File: config.mk
export PLATFORM = ihp-sg13g2
export DESIGN_NAME = uart_rx_frame_ctrl
export DESIGN_NICKNAME = d
export VERILOG_FILES = /design/src/rtl/uart_rx_frame_ctrl.sv
export SDC_FILE = /design/constraint.sdc
export NUM_CORES = 1
export LEC_CHECK = 0
export BUFFER_PORTS_ARGS = -buffer_cell sg13g2_buf_2
export CORE_MARGIN = 24
export CORE_UTILIZATION = 40
export CTS_CLUSTER_SIZE = 4
export DETAILED_ROUTE_END_ITERATION = 7
export HOLD_SLACK_MARGIN = 0.05
export PLACE_DENSITY = 0.61
export REMOVE_ABC_BUFFERS = 1
export SLEW_MARGIN = 30
export SYNTH_ARGS = -nofsm -noshare
export SYNTH_HDL_FRONTEND = slang
export SYNTH_SLANG_ARGS = --single-unit
File: constraint.sdc
create_clock -name baud -period 2.2 [get_ports baud]
set_clock_uncertainty 0.2 [all_clocks]
set_input_delay 0.44 -clock baud [delete_from_list [all_inputs] [get_ports baud]]
set_output_delay 0.44 -clock baud [all_outputs]
set_load 0.01 [all_outputs]
File: src/rtl/uart_rx_frame_ctrl.sv
// uart_rx_frame_ctrl
// Frame assembler sitting behind a byte-level UART receiver. It hunts for a
// sync byte, collects CMD, LEN, payload and checksum, then holds the verified
// frame for a consumer until it is acknowledged. Line errors, bad lengths,
// bad checksums, inter-byte timeouts and bytes dropped while a frame is held
// are each reported as single-cycle pulses.
//
// state    | meaning
// ---------+-----------------------------------------------------------
// HUNT  0  | idle, discarding bytes until SYNC_BYTE arrives
// CMD   1  | waiting for the command byte
// LEN   2  | waiting for the payload length byte
// PAYLOAD 3| storing payload bytes into the buffer
// CSUM  4  | waiting for the checksum byte
// HOLD  5  | verified frame presented on frame_* / rd_data until frame_ack
// 6, 7     | unused, fall back to HUNT

module uart_rx_frame_ctrl #(
  parameter logic [7:0] SYNC_BYTE     = 8'hA5,
  parameter int         MAX_PAYLOAD   = 16,
  parameter int         TIMEOUT_TICKS = 4096
) (
  input  logic       baud,
  input  logic       rst,
  input  logic       ctrl_en,
  output logic       rx_enable,
  input  logic [7:0] rx_data,
  input  logic       rx_done,
  input  logic       rx_busy,
  input  logic       rx_error,
  output logic       frame_valid,
  input  logic       frame_ack,
  output logic [7:0] frame_cmd,
  output logic [4:0] frame_len,
  input  logic [3:0] rd_addr,
  output logic [7:0] rd_data,
  output logic       err_line,
  output logic       err_len,
  output logic       err_csum,
  output logic       err_timeout,
  output logic       err_drop,
  output logic [2:0] state
);

  localparam int              IDX_W   = $clog2(MAX_PAYLOAD);
  localparam int              TO_W    = $clog2(TIMEOUT_TICKS + 1);
  localparam logic [TO_W-1:0] TO_LAST = TO_W'(TIMEOUT_TICKS - 1);
  localparam logic [7:0]      MAX_LEN = 8'(MAX_PAYLOAD);

  typedef enum logic [2:0] {
    S_HUNT    = 3'd0,
    S_CMD     = 3'd1,
    S_LEN     = 3'd2,
    S_PAYLOAD = 3'd3,
    S_CSUM    = 3'd4,
    S_HOLD    = 3'd5
  } state_t;

  state_t          cur_state;
  logic [7:0]      acc;
  logic [4:0]      idx;
  logic [7:0]      cmd_q;
  logic [4:0]      len_q;
  logic [TO_W-1:0] to_cnt;
  logic [7:0]      buffer [MAX_PAYLOAD];
  logic            in_frame;
  logic            is_sync;

  // Frame-in-progress states share the abort and timeout rules.
  assign in_frame = (cur_state == S_CMD) || (cur_state == S_LEN) ||
                    (cur_state == S_PAYLOAD) || (cur_state == S_CSUM);
  assign is_sync  = (rx_data == SYNC_BYTE);
  assign state    = cur_state;

  // Frame sequencer: state, working registers, published frame and error pulses.
  always_ff @(posedge baud) begin
    if (rst) begin
      cur_state   <= S_HUNT;
      rx_enable   <= 1'b0;
      frame_valid <= 1'b0;
      frame_cmd   <= 8'h00;
      frame_len   <= 5'd0;
      cmd_q       <= 8'h00;
      len_q       <= 5'd0;
      acc         <= 8'h00;
      idx         <= 5'd0;
      to_cnt      <= '0;
      err_line    <= 1'b0;
      err_len     <= 1'b0;
      err_csum    <= 1'b0;
      err_timeout <= 1'b0;
      err_drop    <= 1'b0;
    end else begin
      rx_enable   <= ctrl_en;
      err_line    <= 1'b0;
      err_len     <= 1'b0;
      err_csum    <= 1'b0;
      err_timeout <= 1'b0;
      err_drop    <= 1'b0;
      // Counter only survives idle cycles inside a frame; everything else clears it.
      to_cnt      <= '0;

      if (!ctrl_en) begin
        // Disable wins over every other event; buffer contents are left alone.
        cur_state   <= S_HUNT;
        frame_valid <= 1'b0;
      end else if (in_frame && rx_error) begin
        err_line  <= 1'b1;
        cur_state <= S_HUNT;
      end else if (in_frame && !rx_done) begin
        if (!rx_busy) begin
          if (to_cnt == TO_LAST) begin
            err_timeout <= 1'b1;
            cur_state   <= S_HUNT;
          end else begin
            to_cnt <= to_cnt + 1'b1;
          end
        end
      end else begin
        case (cur_state)
          S_HUNT: begin
            if (rx_error) begin
              err_line <= 1'b1;
            end else if (rx_done && is_sync) begin
              cur_state <= S_CMD;
              acc       <= 8'h00;
              idx       <= 5'd0;
            end
          end

          S_CMD: begin
            cmd_q     <= rx_data;
            acc       <= acc + rx_data;
            cur_state <= S_LEN;
          end

          S_LEN: begin
            if (rx_data > MAX_LEN) begin
              err_len   <= 1'b1;
              cur_state <= S_HUNT;
            end else begin
              len_q     <= rx_data[4:0];
              acc       <= acc + rx_data;
              cur_state <= (rx_data == 8'h00) ? S_CSUM : S_PAYLOAD;
            end
          end

          S_PAYLOAD: begin
            buffer[idx[IDX_W-1:0]] <= rx_data;
            acc <= acc + rx_data;
            idx <= idx + 5'd1;
            if ((idx + 5'd1) == len_q) begin
              cur_state <= S_CSUM;
            end
          end

          S_CSUM: begin
            if (rx_data == acc) begin
              // Publish the frame only once it has been verified.
              cur_state   <= S_HOLD;
              frame_valid <= 1'b1;
              frame_cmd   <= cmd_q;
              frame_len   <= len_q;
            end else begin
              err_csum  <= 1'b1;
              cur_state <= S_HUNT;
            end
          end

          S_HOLD: begin
            err_line <= rx_error;
            if (frame_ack) begin
              // Release the frame; a byte arriving on the same cycle is hunted.
              frame_valid <= 1'b0;
              if (rx_done && !rx_error && is_sync) begin
                cur_state <= S_CMD;
                acc       <= 8'h00;
                idx       <= 5'd0;
              end else begin
                cur_state <= S_HUNT;
              end
            end else if (rx_done && !rx_error) begin
              err_drop <= 1'b1;
            end
          end

          default: begin
            cur_state   <= S_HUNT;
            frame_valid <= 1'b0;
          end
        endcase
      end
    end
  end

  // Payload read port; indices past the held length read as zero.
  always_comb begin
    rd_data = 8'h00;
    if ({1'b0, rd_addr} < frame_len) begin
      rd_data = buffer[rd_addr];
    end
  end

endmodule

==> results of run 1 <==
synth_stat cells, types with 6 or more instances:
master / instances
mux2_1: 139
a21oi_1: 38
buf_2: 25
nand4_1: 7
mux4_1: 39
buf_8: 6
a21o_1: 6
xor2_1: 9
dfrbpq_1: 190
inv_1: 20
a221oi_1: 8
nand2_1: 53
nor2b_1: 14
xnor2_1: 20
buf_1: 44
and2_1: 19
nand3_1: 14
o21ai_1: 26
or2_1: 8
nand2b_1: 33
nor2_1: 45
nor3_1: 18
buf_4: 11
critical path, cell delays in order:
cell           delay, ps
dlygate4sd3_1        360
buf_2                120
inv_2                 70
nand2_1               80
a21o_1               200
nor3_2               130
nand2b_1             140
nor3_1               100
buf_1                270
mux2_1               220
path summary, 6_finish.rpt:
kind	from	endpoint	slack (ps)	cells after the start
hold / removal	to_cnt[12]	to_cnt[12]	70	2
setup reg to reg	state[1]	buffer[0][6]	200	8
hold reg to reg	to_cnt[12]	to_cnt[12]	70	2
setup / recovery	rst	buffer[0][6]	110	10
cells in the final DEF (no fill, tap or decap), types with 6 or more instances in the layout:
cell | Yosys | routed
a21o_1 | 6 | 6
a21oi_1 | 38 | 38
a221oi_1 | 8 | 8
and2_1 | 19 | 19
buf_1 | 44 | 63
buf_16 | 0 | 16
buf_2 | 25 | 71
buf_8 | 6 | 36
dfrbpq_1 | 190 | 190
inv_1 | 20 | 22
mux2_1 | 139 | 139
mux4_1 | 39 | 39
nand2_1 | 53 | 53
nand2b_1 | 33 | 33
nand3_1 | 14 | 14
nand4_1 | 7 | 7
nor2_1 | 45 | 45
nor2b_1 | 14 | 14
nor3_1 | 18 | 18
o21ai_1 | 26 | 26
or2_1 | 8 | 8
tiehi | 1 | 190
xnor2_1 | 20 | 20
xor2_1 | 9 | 9
flip-flops by register name (all words and copies together) (netlist names):
name	flops
to_cnt	13
err_len	1
buffer	128
cmd_q	8
acc	8
err_line	1
frame_valid	1
frame_cmd	8
state	3
err_csum	1
err_drop	1
len_q	5
idx	5
err_timeout	1
frame_len	5
rx_enable	1
layout make-up:
type	instances	area, sq um	area share (%)
sequential	190	9310	44.4
multi-input combinational	529	7390	35.2
clock buffer	49	1500	7.17
tie	190	1380	6.57
timing repair buffer	144	1280	6.09
inverter	21	116	0.553
clock inverter	2	10.9	0.0519
repair_timing:
| action | 4_1_cts | 5_1_grt |
|---|---|---|
| gates resized for setup | 0 | 0 |
| setup buffers | 0 | 1 |
| hold buffers | 3 | 0 |
| endpoints found under the hold margin | 6 | 0 |
| endpoints found under the setup margin | 0 | 22 |
routing by layer:
layer / vias up / part of all wire [%]
Metal4: 4 / 2.2
Metal3: 84 / 46
Metal1: 3477 / -
Metal2: 2920 / 51
Metal5: - / 0.0030
power groups by stage:
stage               registers, W  clock network (W)  logic (W)
floorplan                0.00472                  0   0.000128
global placement         0.00472                  0   0.000259
detailed placement       0.00472                  0   0.000260
CTS                      0.00468            0.00331   0.000263
global route             0.00467            0.00345   0.000292
finish                   0.00468            0.00327   0.000267
through the flow:
step / area (sq um) / cells
global placement: 19400 / 1070
global route: 21000 / 1125
finish: 21000 / 1125
CTS: 21000 / 1124
detailed placement: 19400 / 1070
floorplan: 18200 / 930
logic make-up (layout without fill, tap and decap cells):
logic type,Yosys count,in the layout
AOI/OAI and AO/OA,83,83
xor gates and xnor gates,29,29
buffers and inverters,107,216
DFF,190,190
muxes,178,178
other,1,190
and+or+nand+nor,239,239
==> results.md, run 1 <==
- Pwr Total: 0.00822 W
- Failing checks: max-fanout violations
- DR WL Metal4: 731 um
- Ratio of cells with drive above 1 in the final layout: 12.1%
- Max Cap Viol: 0
- Metal4 global-route usage: 0.111%
- Mapped Cells: 827
- Sequential Power Share: 56.9%
- Cts bufs inserted: 49
- Cell variety after synth: 36
- # clock sinks: 190
- 1st-pass router iterations: 4
- Metal3 wire length: 15200 um
- Final hold viol count: 0
- Antenna violations before repair: 0
- RSZ-0062 raised after global routing: false
- ANT nets after route: 0
- Most Crowded Layer GR: Metal2
- Chip height: 258 um
- Num rows: 54
- Clock Latency Late Sink: 370 ps
- CP Class: in -> reg
- Simple-Gate Fraction of Synth Area: 12.0%
- Ports: 50
- Register area share after synthesis: 52.7%
- GPL Wtd Cong: 0.481
- Critical path capture point type: flip-flop
- Port bufs: 49
- Fin Setup TNS: 0 ps
- Top cells by area, synth: dfrbpq_1, mux2_1, mux4_1
- Area leader, netlist: dfrbpq_1
- Tcrit/Tclk final: 95.1%
- WL per Instance: 29.2 um
- Post-synthesis xor/xnor area fraction: 2.38%
- Top-area cell type share of the netlist area: 52.7%
- NetSw: 0.00126 W
- Synth Area per Inst: 21.4 sq um
- Via/cell ratio: 5.76
- Layout area overhead: 18.8%
- Final hold slack: 66.2 ps
- Worst Max-Slew Pin Slew: 307 ps
- Final min period: 2090 ps
- DRC viols: 0
- Internal Power: 0.00696 W
- Root Driver: buf_8
- Initial Utilization: 41.3%
- Mapped Area: 17700 sq um
- Metal2 Use GR: 15.8%
- Core Area: 42800 sq um
- CP arrival: 2140 ps
- Routed via count: 6485
- Max-fanout violation count: 1
- F_max: 478 MHz
- Global-route wire length before repair: 49700 um
- Largest family of logic cells by synthesized area: multiplexers
- Fill count: 2400
- Final Setup Violations: 0
- Die W: 258 um
- Synth Warn #: 1
- CTS HTree Levels: 5
- Hold crit path type: reg -> reg
- CTS Buffer Depth: 3
- Worst setup SP type: primary input
- All-Layer GR Usage: 6.63%
- Worst-path clk slew: 30 ps
- Post-synthesis mux area share: 22.7%
- Largest net degree at the start of global routing: 17
- Max VDD drop: 3.45 mV
- Diodes inserted: 0
- CP required: 2250 ps
- Status: complete, but fails checks
- CP Max Fanout: 8
- Core Util, Final: 49.0%
- LEAKAGE: 1480 nW
- #FFs+latches synth: 190
- Post-synth top flop: dfrbpq_1
- WL Metal2: 16900 um
- Compound-Gate Fraction of Synth Area: 4.72%
- Final WL: 32800 um
- Clock power frac: 39.8%
- Pre-CTS WS: 93.2 ps
- Comb pwr share: 3.2%
- Power Dens Cells: 392 nW/um^2
- Metal3 Track Usage GR: 11.1%
- Worst slew margin: 87.8%
- CTS tree: built
- Sw Ratio: 15.3%
- Num tapcells: 0
- Max-slew violations: 0
- Drt first-iter violations: 317
- Final worst slack: 107 ps
- DP HPWL: 24300 um
- Nets: 1144
- Vias in the first global route: 6907
- Grt ovf: 0
- Die area: 66700 sq um
Note: power is estimated with default switching activity, not from simulation.
==> run 2, diff against run 1 <==
--- a/config.mk
+++ b/config.mk
@@ -5,13 +5,14 @@
 export SDC_FILE = /design/constraint.sdc
 export NUM_CORES = 1
 export LEC_CHECK = 0
+export ABC_AREA = 1
 export BUFFER_PORTS_ARGS = -buffer_cell sg13g2_buf_2
 export CORE_MARGIN = 24
 export CORE_UTILIZATION = 40
 export CTS_CLUSTER_SIZE = 4
 export DETAILED_ROUTE_END_ITERATION = 7
 export HOLD_SLACK_MARGIN = 0.05
-export PLACE_DENSITY = 0.61
+export PLACE_DENSITY = 0.62
 export REMOVE_ABC_BUFFERS = 1
 export SLEW_MARGIN = 30
 export SYNTH_ARGS = -nofsm -noshare
==> run 2 against run 1 <==
Compared with the run above: the flow still finishes with violations (max-fanout violations); clock-buffer cell count stayed put; total power is 0.55% lower; critical endpoint is now rd_data[7]; maximum frequency is 1.5% higher; worst setup slack better by 31 ps.
==> results.md, run 2 <==
- Status: complete, but fails checks
- Failing checks: max-fanout violations
- Layout area overhead: 20.9%
- Fill count: 2546
- Worst-path clk slew: 30 ps
- Reg2Reg Depth: 11
- Register area share after synthesis: 54.0%
- Worst setup SP type: primary input
- GPL Wtd Cong: 0.505
- NetSw: 0.00127 W
- Final WL: 34200 um
- Global-route wire length before repair: 53400 um
- DP HPWL: 26700 um
- Final min period: 2060 ps
- Worst slew margin: 87.1%
- LEAKAGE: 1420 nW
- Die area: 65400 sq um
- Port bufs: 49
- Die W: 256 um
- Cts bufs inserted: 49
- # clock sinks: 190
- Critical path buffers and inverters: 4
- Pre-CTS WS: 152 ps
- Antenna violations before repair: 0
- Max incr delay on CP: 170 ps
- Delay-heaviest family, CP: buffers and inverters
- CP required: 1560 ps
- Initial Utilization: 40.8%
- Chip height: 256 um
- Commonest cells in the netlist: o21ai_1, dfrbpq_1, nand2_1
- Root Driver: buf_8
- 1st-pass router iterations: 4
- Max-fanout violation count: 1
- Area leader, netlist: dfrbpq_1
- CTS tree: built
- Ports: 50
- CP Max Fanout: 8
- Power Dens Cells: 392 nW/um^2
- Max VDD drop: 8.68 mV
- Slowest cell on crit path: buf_1
- Critical path capture point type: output pin
- Cells along the critical path: buf_2 -> buf_2 -> buf_1 -> a21oi_1 -> o21ai_1 -> nand3_1 -> nand3_1 -> and3_1 -> buf_2
- Cell variety after synth: 32
- Top cells by area, synth: dfrbpq_1, o21ai_1, nand2_1
- Mapped Area: 17300 sq um
- Grt ovf: 0
- Mapped Cells: 1134
- Internal Power: 0.00690 W
- F_max: 485 MHz
- Non-filler cells, final: 1467
- Worst Max-Slew Pin Slew: 323 ps
- Metal3 wire length: 16100 um
- CTS HTree Levels: 5
- DRC viols: 0
- Num rows: 54
- Vias in the first global route: 8318
- Placed Instances: 1415
- CP Depth: 9
- Num tapcells: 0
- Worst hold stages: 1
- Comb pwr share: 3.1%
- Post-cts repair resize count: 0
- Sequential Power Share: 57.3%
- WL per Instance: 23.3 um
- CTS Buffer Depth: 3
- Sw Ratio: 15.5%
- Routed via count: 8059
- Diodes inserted: 0
- Pwr Total: 0.00817 W
- WL Metal2: 17400 um
- Max Cap Viol: 0
- Most frequent cells in the layout: o21ai_1, dfrbpq_1, tiehi
- Top-area cell type share of the netlist area: 54.0%
- Most frequent cell after synthesis: o21ai_1
- RSZ-0062 raised after global routing: false
- Synth Warn #: 1
- #FFs+latches synth: 190
- Most common cell after layout, fill and taps aside: o21ai_1
- All-Layer GR Usage: 6.99%
- Max-slew violations: 0
- Fin Setup TNS: 0 ps
- Final hold viol count: 0
- CP arrival: 1420 ps
- Post-synth top flop: dfrbpq_1
- Nets: 1486
- Clock Latency Late Sink: 370 ps
- Drt first-iter violations: 320
- CP dominant cell by count: buf_2
- Via/cell ratio: 5.49
- Ratio of cells with drive above 1 in the final layout: 11.9%
- DR WL Metal4: 670 um
- Max reg flops: 128
- CP Class: in -> out
- Tcrit/Tclk final: 93.7%
- Clock power frac: 39.6%
- Final worst slack: 138 ps
- ANT nets after route: 0
- Final Setup Violations: 0
- Synth Area per Inst: 15.2 sq um
- Largest net degree at the start of global routing: 17
- Core Area: 42300 sq um
- Hold crit path type: reg -> reg
## run 2: cell types whose count changed after synthesis, moves of 11 or more
cell      before  now
nand2_2        0   28
nand3_1       14   62
nand2b_1      33    1
and2_1        19    2
mux2_1       139    0
nor2_1        45   34
mux4_1        39    0
nand2_1       53  179
a21oi_1       38  112
xnor2_1       20    8
inv_1         20  136
o21ai_1       26  232
## run 2: area by class of cell
| class | count | area [sq um] | area share [%] |
|---|---|---|---|
| Multi-Input combinational cell | 729 | 6510 | 31.2 |
| Inverter | 142 | 787 | 3.78 |
| Clock buffer | 49 | 1500 | 7.21 |
| Sequential cell | 190 | 9310 | 44.6 |
| Tie cell | 190 | 1380 | 6.61 |
| Clock inverter | 2 | 10.9 | 0.0522 |
| Timing Repair Buffer | 165 | 1350 | 6.49 |
## run 2: cells by family (layout without fill, tap and decap cells)
logic type             after synthesis  count (layout)  synth area share (%)
AO/OA/AOI/OAI                      349             349                  18.5
XOR/XNOR                            14              14                  1.18
buffers and inverters              214             358                  8.25
flip-flops                         190             190                  54.0
other                                1             190                0.0421
AND/OR/NAND/NOR                    366             366                  18.1
## run 2: final timing paths
path	from	to	slack, ps
setup / recovery	rd_addr[2]	rd_data[7]	140
hold reg to reg	to_cnt[0]	to_cnt[0]	80
hold / removal	to_cnt[0]	to_cnt[0]	80
setup reg to reg	state[0]	buffer[8][6]	340
## run 2: stage by stage
| step | util (%) | hold slack [ps] | cell area (sq um) |
|---|---|---|---|
| 2_1_floorplan | - | 55.9 | 18000 |
| 3_3_place_gp | 45.7 | 66.5 | 19300 |
| 3_5_place_dp | 45.7 | 70.7 | 19300 |
| 4_1_cts | 49.3 | 54.0 | 20900 |
| 5_1_grt | 49.3 | 66.1 | 20900 |
| 6_report | 49.3 | 77.5 | 20900 |
## run 2: power groups by stage
| stage | Sequential, W | Combinational [W] | Clock [W] |
|---|---|---|---|
| floorplan | 0.00472 | 0.000117 | 0 |
| global placement | 0.00472 | 0.000244 | 0 |
| detailed placement | 0.00472 | 0.000247 | 0 |
| CTS | 0.00468 | 0.000249 | 0.00327 |
| global route | 0.00467 | 0.000287 | 0.00343 |
| finish | 0.00468 | 0.000254 | 0.00324 |
## run 2: timing repair
action | 4_1_cts | 5_1_grt
hold endpoints to repair | 1 | 0
hold buffers | 1 | 0
setup buffers | 0 | 0
## run 2: metal layers
layer | vias to the layer above | GRT usage (%) | part of all wire (%)
Metal5 | - | 0 | 0
Metal4 | 0 | 0 | 2.0
Metal3 | 112 | 12.1 | 47
Metal2 | 3608 | 16.2 | 51
Metal1 | 4339 | - | -
==> run 3, diff against run 2 <==
--- a/config.mk
+++ b/config.mk
@@ -9,11 +9,11 @@
 export BUFFER_PORTS_ARGS = -buffer_cell sg13g2_buf_2
 export CORE_MARGIN = 24
 export CORE_UTILIZATION = 40
+export CTS_BUF_LIST = sg13g2_buf_8
 export CTS_CLUSTER_SIZE = 4
 export DETAILED_ROUTE_END_ITERATION = 7
 export HOLD_SLACK_MARGIN = 0.05
 export PLACE_DENSITY = 0.62
-export REMOVE_ABC_BUFFERS = 1
 export SLEW_MARGIN = 30
 export SYNTH_ARGS = -nofsm -noshare
 export SYNTH_HDL_FRONTEND = slang
==> run 3 against run 2 <==
Compared with the run above: the flow still finishes with violations (max-fanout violations); core utilization shrank 0.93 points; worst hold slack worse by 4.3 ps; highest routed layer unchanged; flip-flop and latch count stayed put.
==> results.md, run 3 (synthesis results as in run 2) <==
- Status: complete, but fails checks
- Failing checks: max-fanout violations
- Num rows: 54
- Placed Instances: 1404
- Ports: 50
- Core Util, Final: 48.3%
- Chip height: 256 um
- ANT nets after route: 0
- FF+latch area: 9310 sq um
- DP HPWL: 26100 um
- Max-fanout violation count: 1
- Hold bufs inserted after CTS: 0
- Die area: 65400 sq um
- All-Layer GR Usage: 6.92%
- Port bufs: 49
- Non-filler cells, final: 1455
- Final Setup Violations: 0
- Critical path buffers and inverters: 4
- RSZ-0062 raised after global routing: false
- LEAKAGE: 1440 nW
- Vias in the first global route: 8198
- Nets: 1474
- Metal2 Use GR: 16.5%
- Worst setup SP type: primary input
- Worst slew margin: 86.8%
- CP Class: in -> out
- Routed via count: 8017
- WL per Instance: 23.0 um
- Max-slew violations: 0
- Post-cts repair resize count: 0
- Placed cell areas: 19300 sq um
- Clock Latency Late Sink: 310 ps
- DRC viols: 0
- Final WL: 33500 um
- Cts bufs inserted: 49
- Ratio of cells with drive above 1 in the final layout: 12.2%
- Hold crit path type: reg -> reg
- Metal3 Track Usage GR: 11.6%
- Power Dens Cells: 369 nW/um^2
- Delay-heaviest family, CP: buffers and inverters
- Worst Max-Slew Pin Slew: 331 ps
- Cells along the critical path: buf_2 -> buf_2 -> buf_2 -> a21oi_1 -> o21ai_1 -> nand3_1 -> nand3_1 -> and3_1 -> buf_2
- Final Instance Area: 20500 sq um
- Global-route wire length before repair: 52800 um
- CP arrival: 1460 ps
- Antenna violations before repair: 0
- Critical path capture point type: output pin
- Max reg flops: 128
- Final min period: 2100 ps
- Fin Setup TNS: 0 ps
- Multi-input logic area: 6510 sq um
- Most common cell after layout, fill and taps aside: o21ai_1
- Core Area: 42300 sq um
- CTS HTree Levels: 5
- CTS tree: built
- Most Crowded Layer GR: Metal2
- Metal4 global-route usage: 0.0532%
- Pwr Total: 0.00756 W
- Die W: 256 um
- CTS Buffer Depth: 3
- CP required: 1560 ps
- 1st-pass router iterations: 4
- Diodes inserted: 0
- Slowest cell on crit path: nand3_1
- CP dominant cell by count: buf_2
- Most frequent cells in the layout: o21ai_1, dfrbpq_1, tiehi
- CP Max Fanout: 8
- Root Driver: buf_8
- Fill count: 2565
- GPL Wtd Cong: 0.506
- Max incr delay on CP: 200 ps
- Worst-path clk slew: 30 ps
- Initial Utilization: 40.8%
- Tcrit/Tclk final: 95.6%
- F_max: 475 MHz
- Num tapcells: 0
- Drt first-iter violations: 299
- Post-CTS Setup Inserts: 0
- Max VDD drop: 17.1 mV
- Max Cap Viol: 0
- Via/cell ratio: 5.51
- Final hold viol count: 0
- Layout area overhead: 18.6%
- Largest net degree at the start of global routing: 17
- # clock sinks: 190
- Grt ovf: 0
==> run 3: path summary, 6_finish.rpt <==
| kind | cells past startpoint | startpoint | slack (ps) | endpoint |
|---|---|---|---|---|
| worst min-delay path | 1 | to_cnt[0] | 70 | to_cnt[0] |
| worst max-delay path | 9 | rd_addr[2] | 100 | rd_data[0] |
| worst max register to register | 10 | state[1] | 380 | buffer[13][6] |
| worst min register to register | 1 | to_cnt[0] | 70 | to_cnt[0] |
==> run 3: stage by stage <==
stage | hold WS, ps | worst slack [ps]
floorplan | 55.9 | 421
global placement | 72.0 | 63.2
detailed placement | 71.2 | 81.8
CTS | 79.9 | 79.9
global route | 91.0 | 3.51
finish | 73.2 | 95.8
==> run 3: report_power, final <==
group          switching [W]  total, W  internal [W]
clock network       0.000995   0.00263       0.00163
registers        0.000000500   0.00468       0.00468
logic               0.000185  0.000250     0.0000649
total                0.00118   0.00756       0.00638
==> run 3: per-layer routing <==
layer	wire, um	vias up
Metal1	-	4325
Metal2	17500	3570
Metal3	15300	122
Metal4	704	0
Metal5	0	-
==> run 3: final cells by class <==
class / instances / share of cell area, %
inverters: 142 / 3.85
repair buffers: 153 / 6.40
flip-flops and latches: 190 / 45.5
tie cells: 190 / 6.74
multi-input cells: 729 / 31.8
clock buffers: 49 / 5.65
clock inverters: 2 / 0.0532
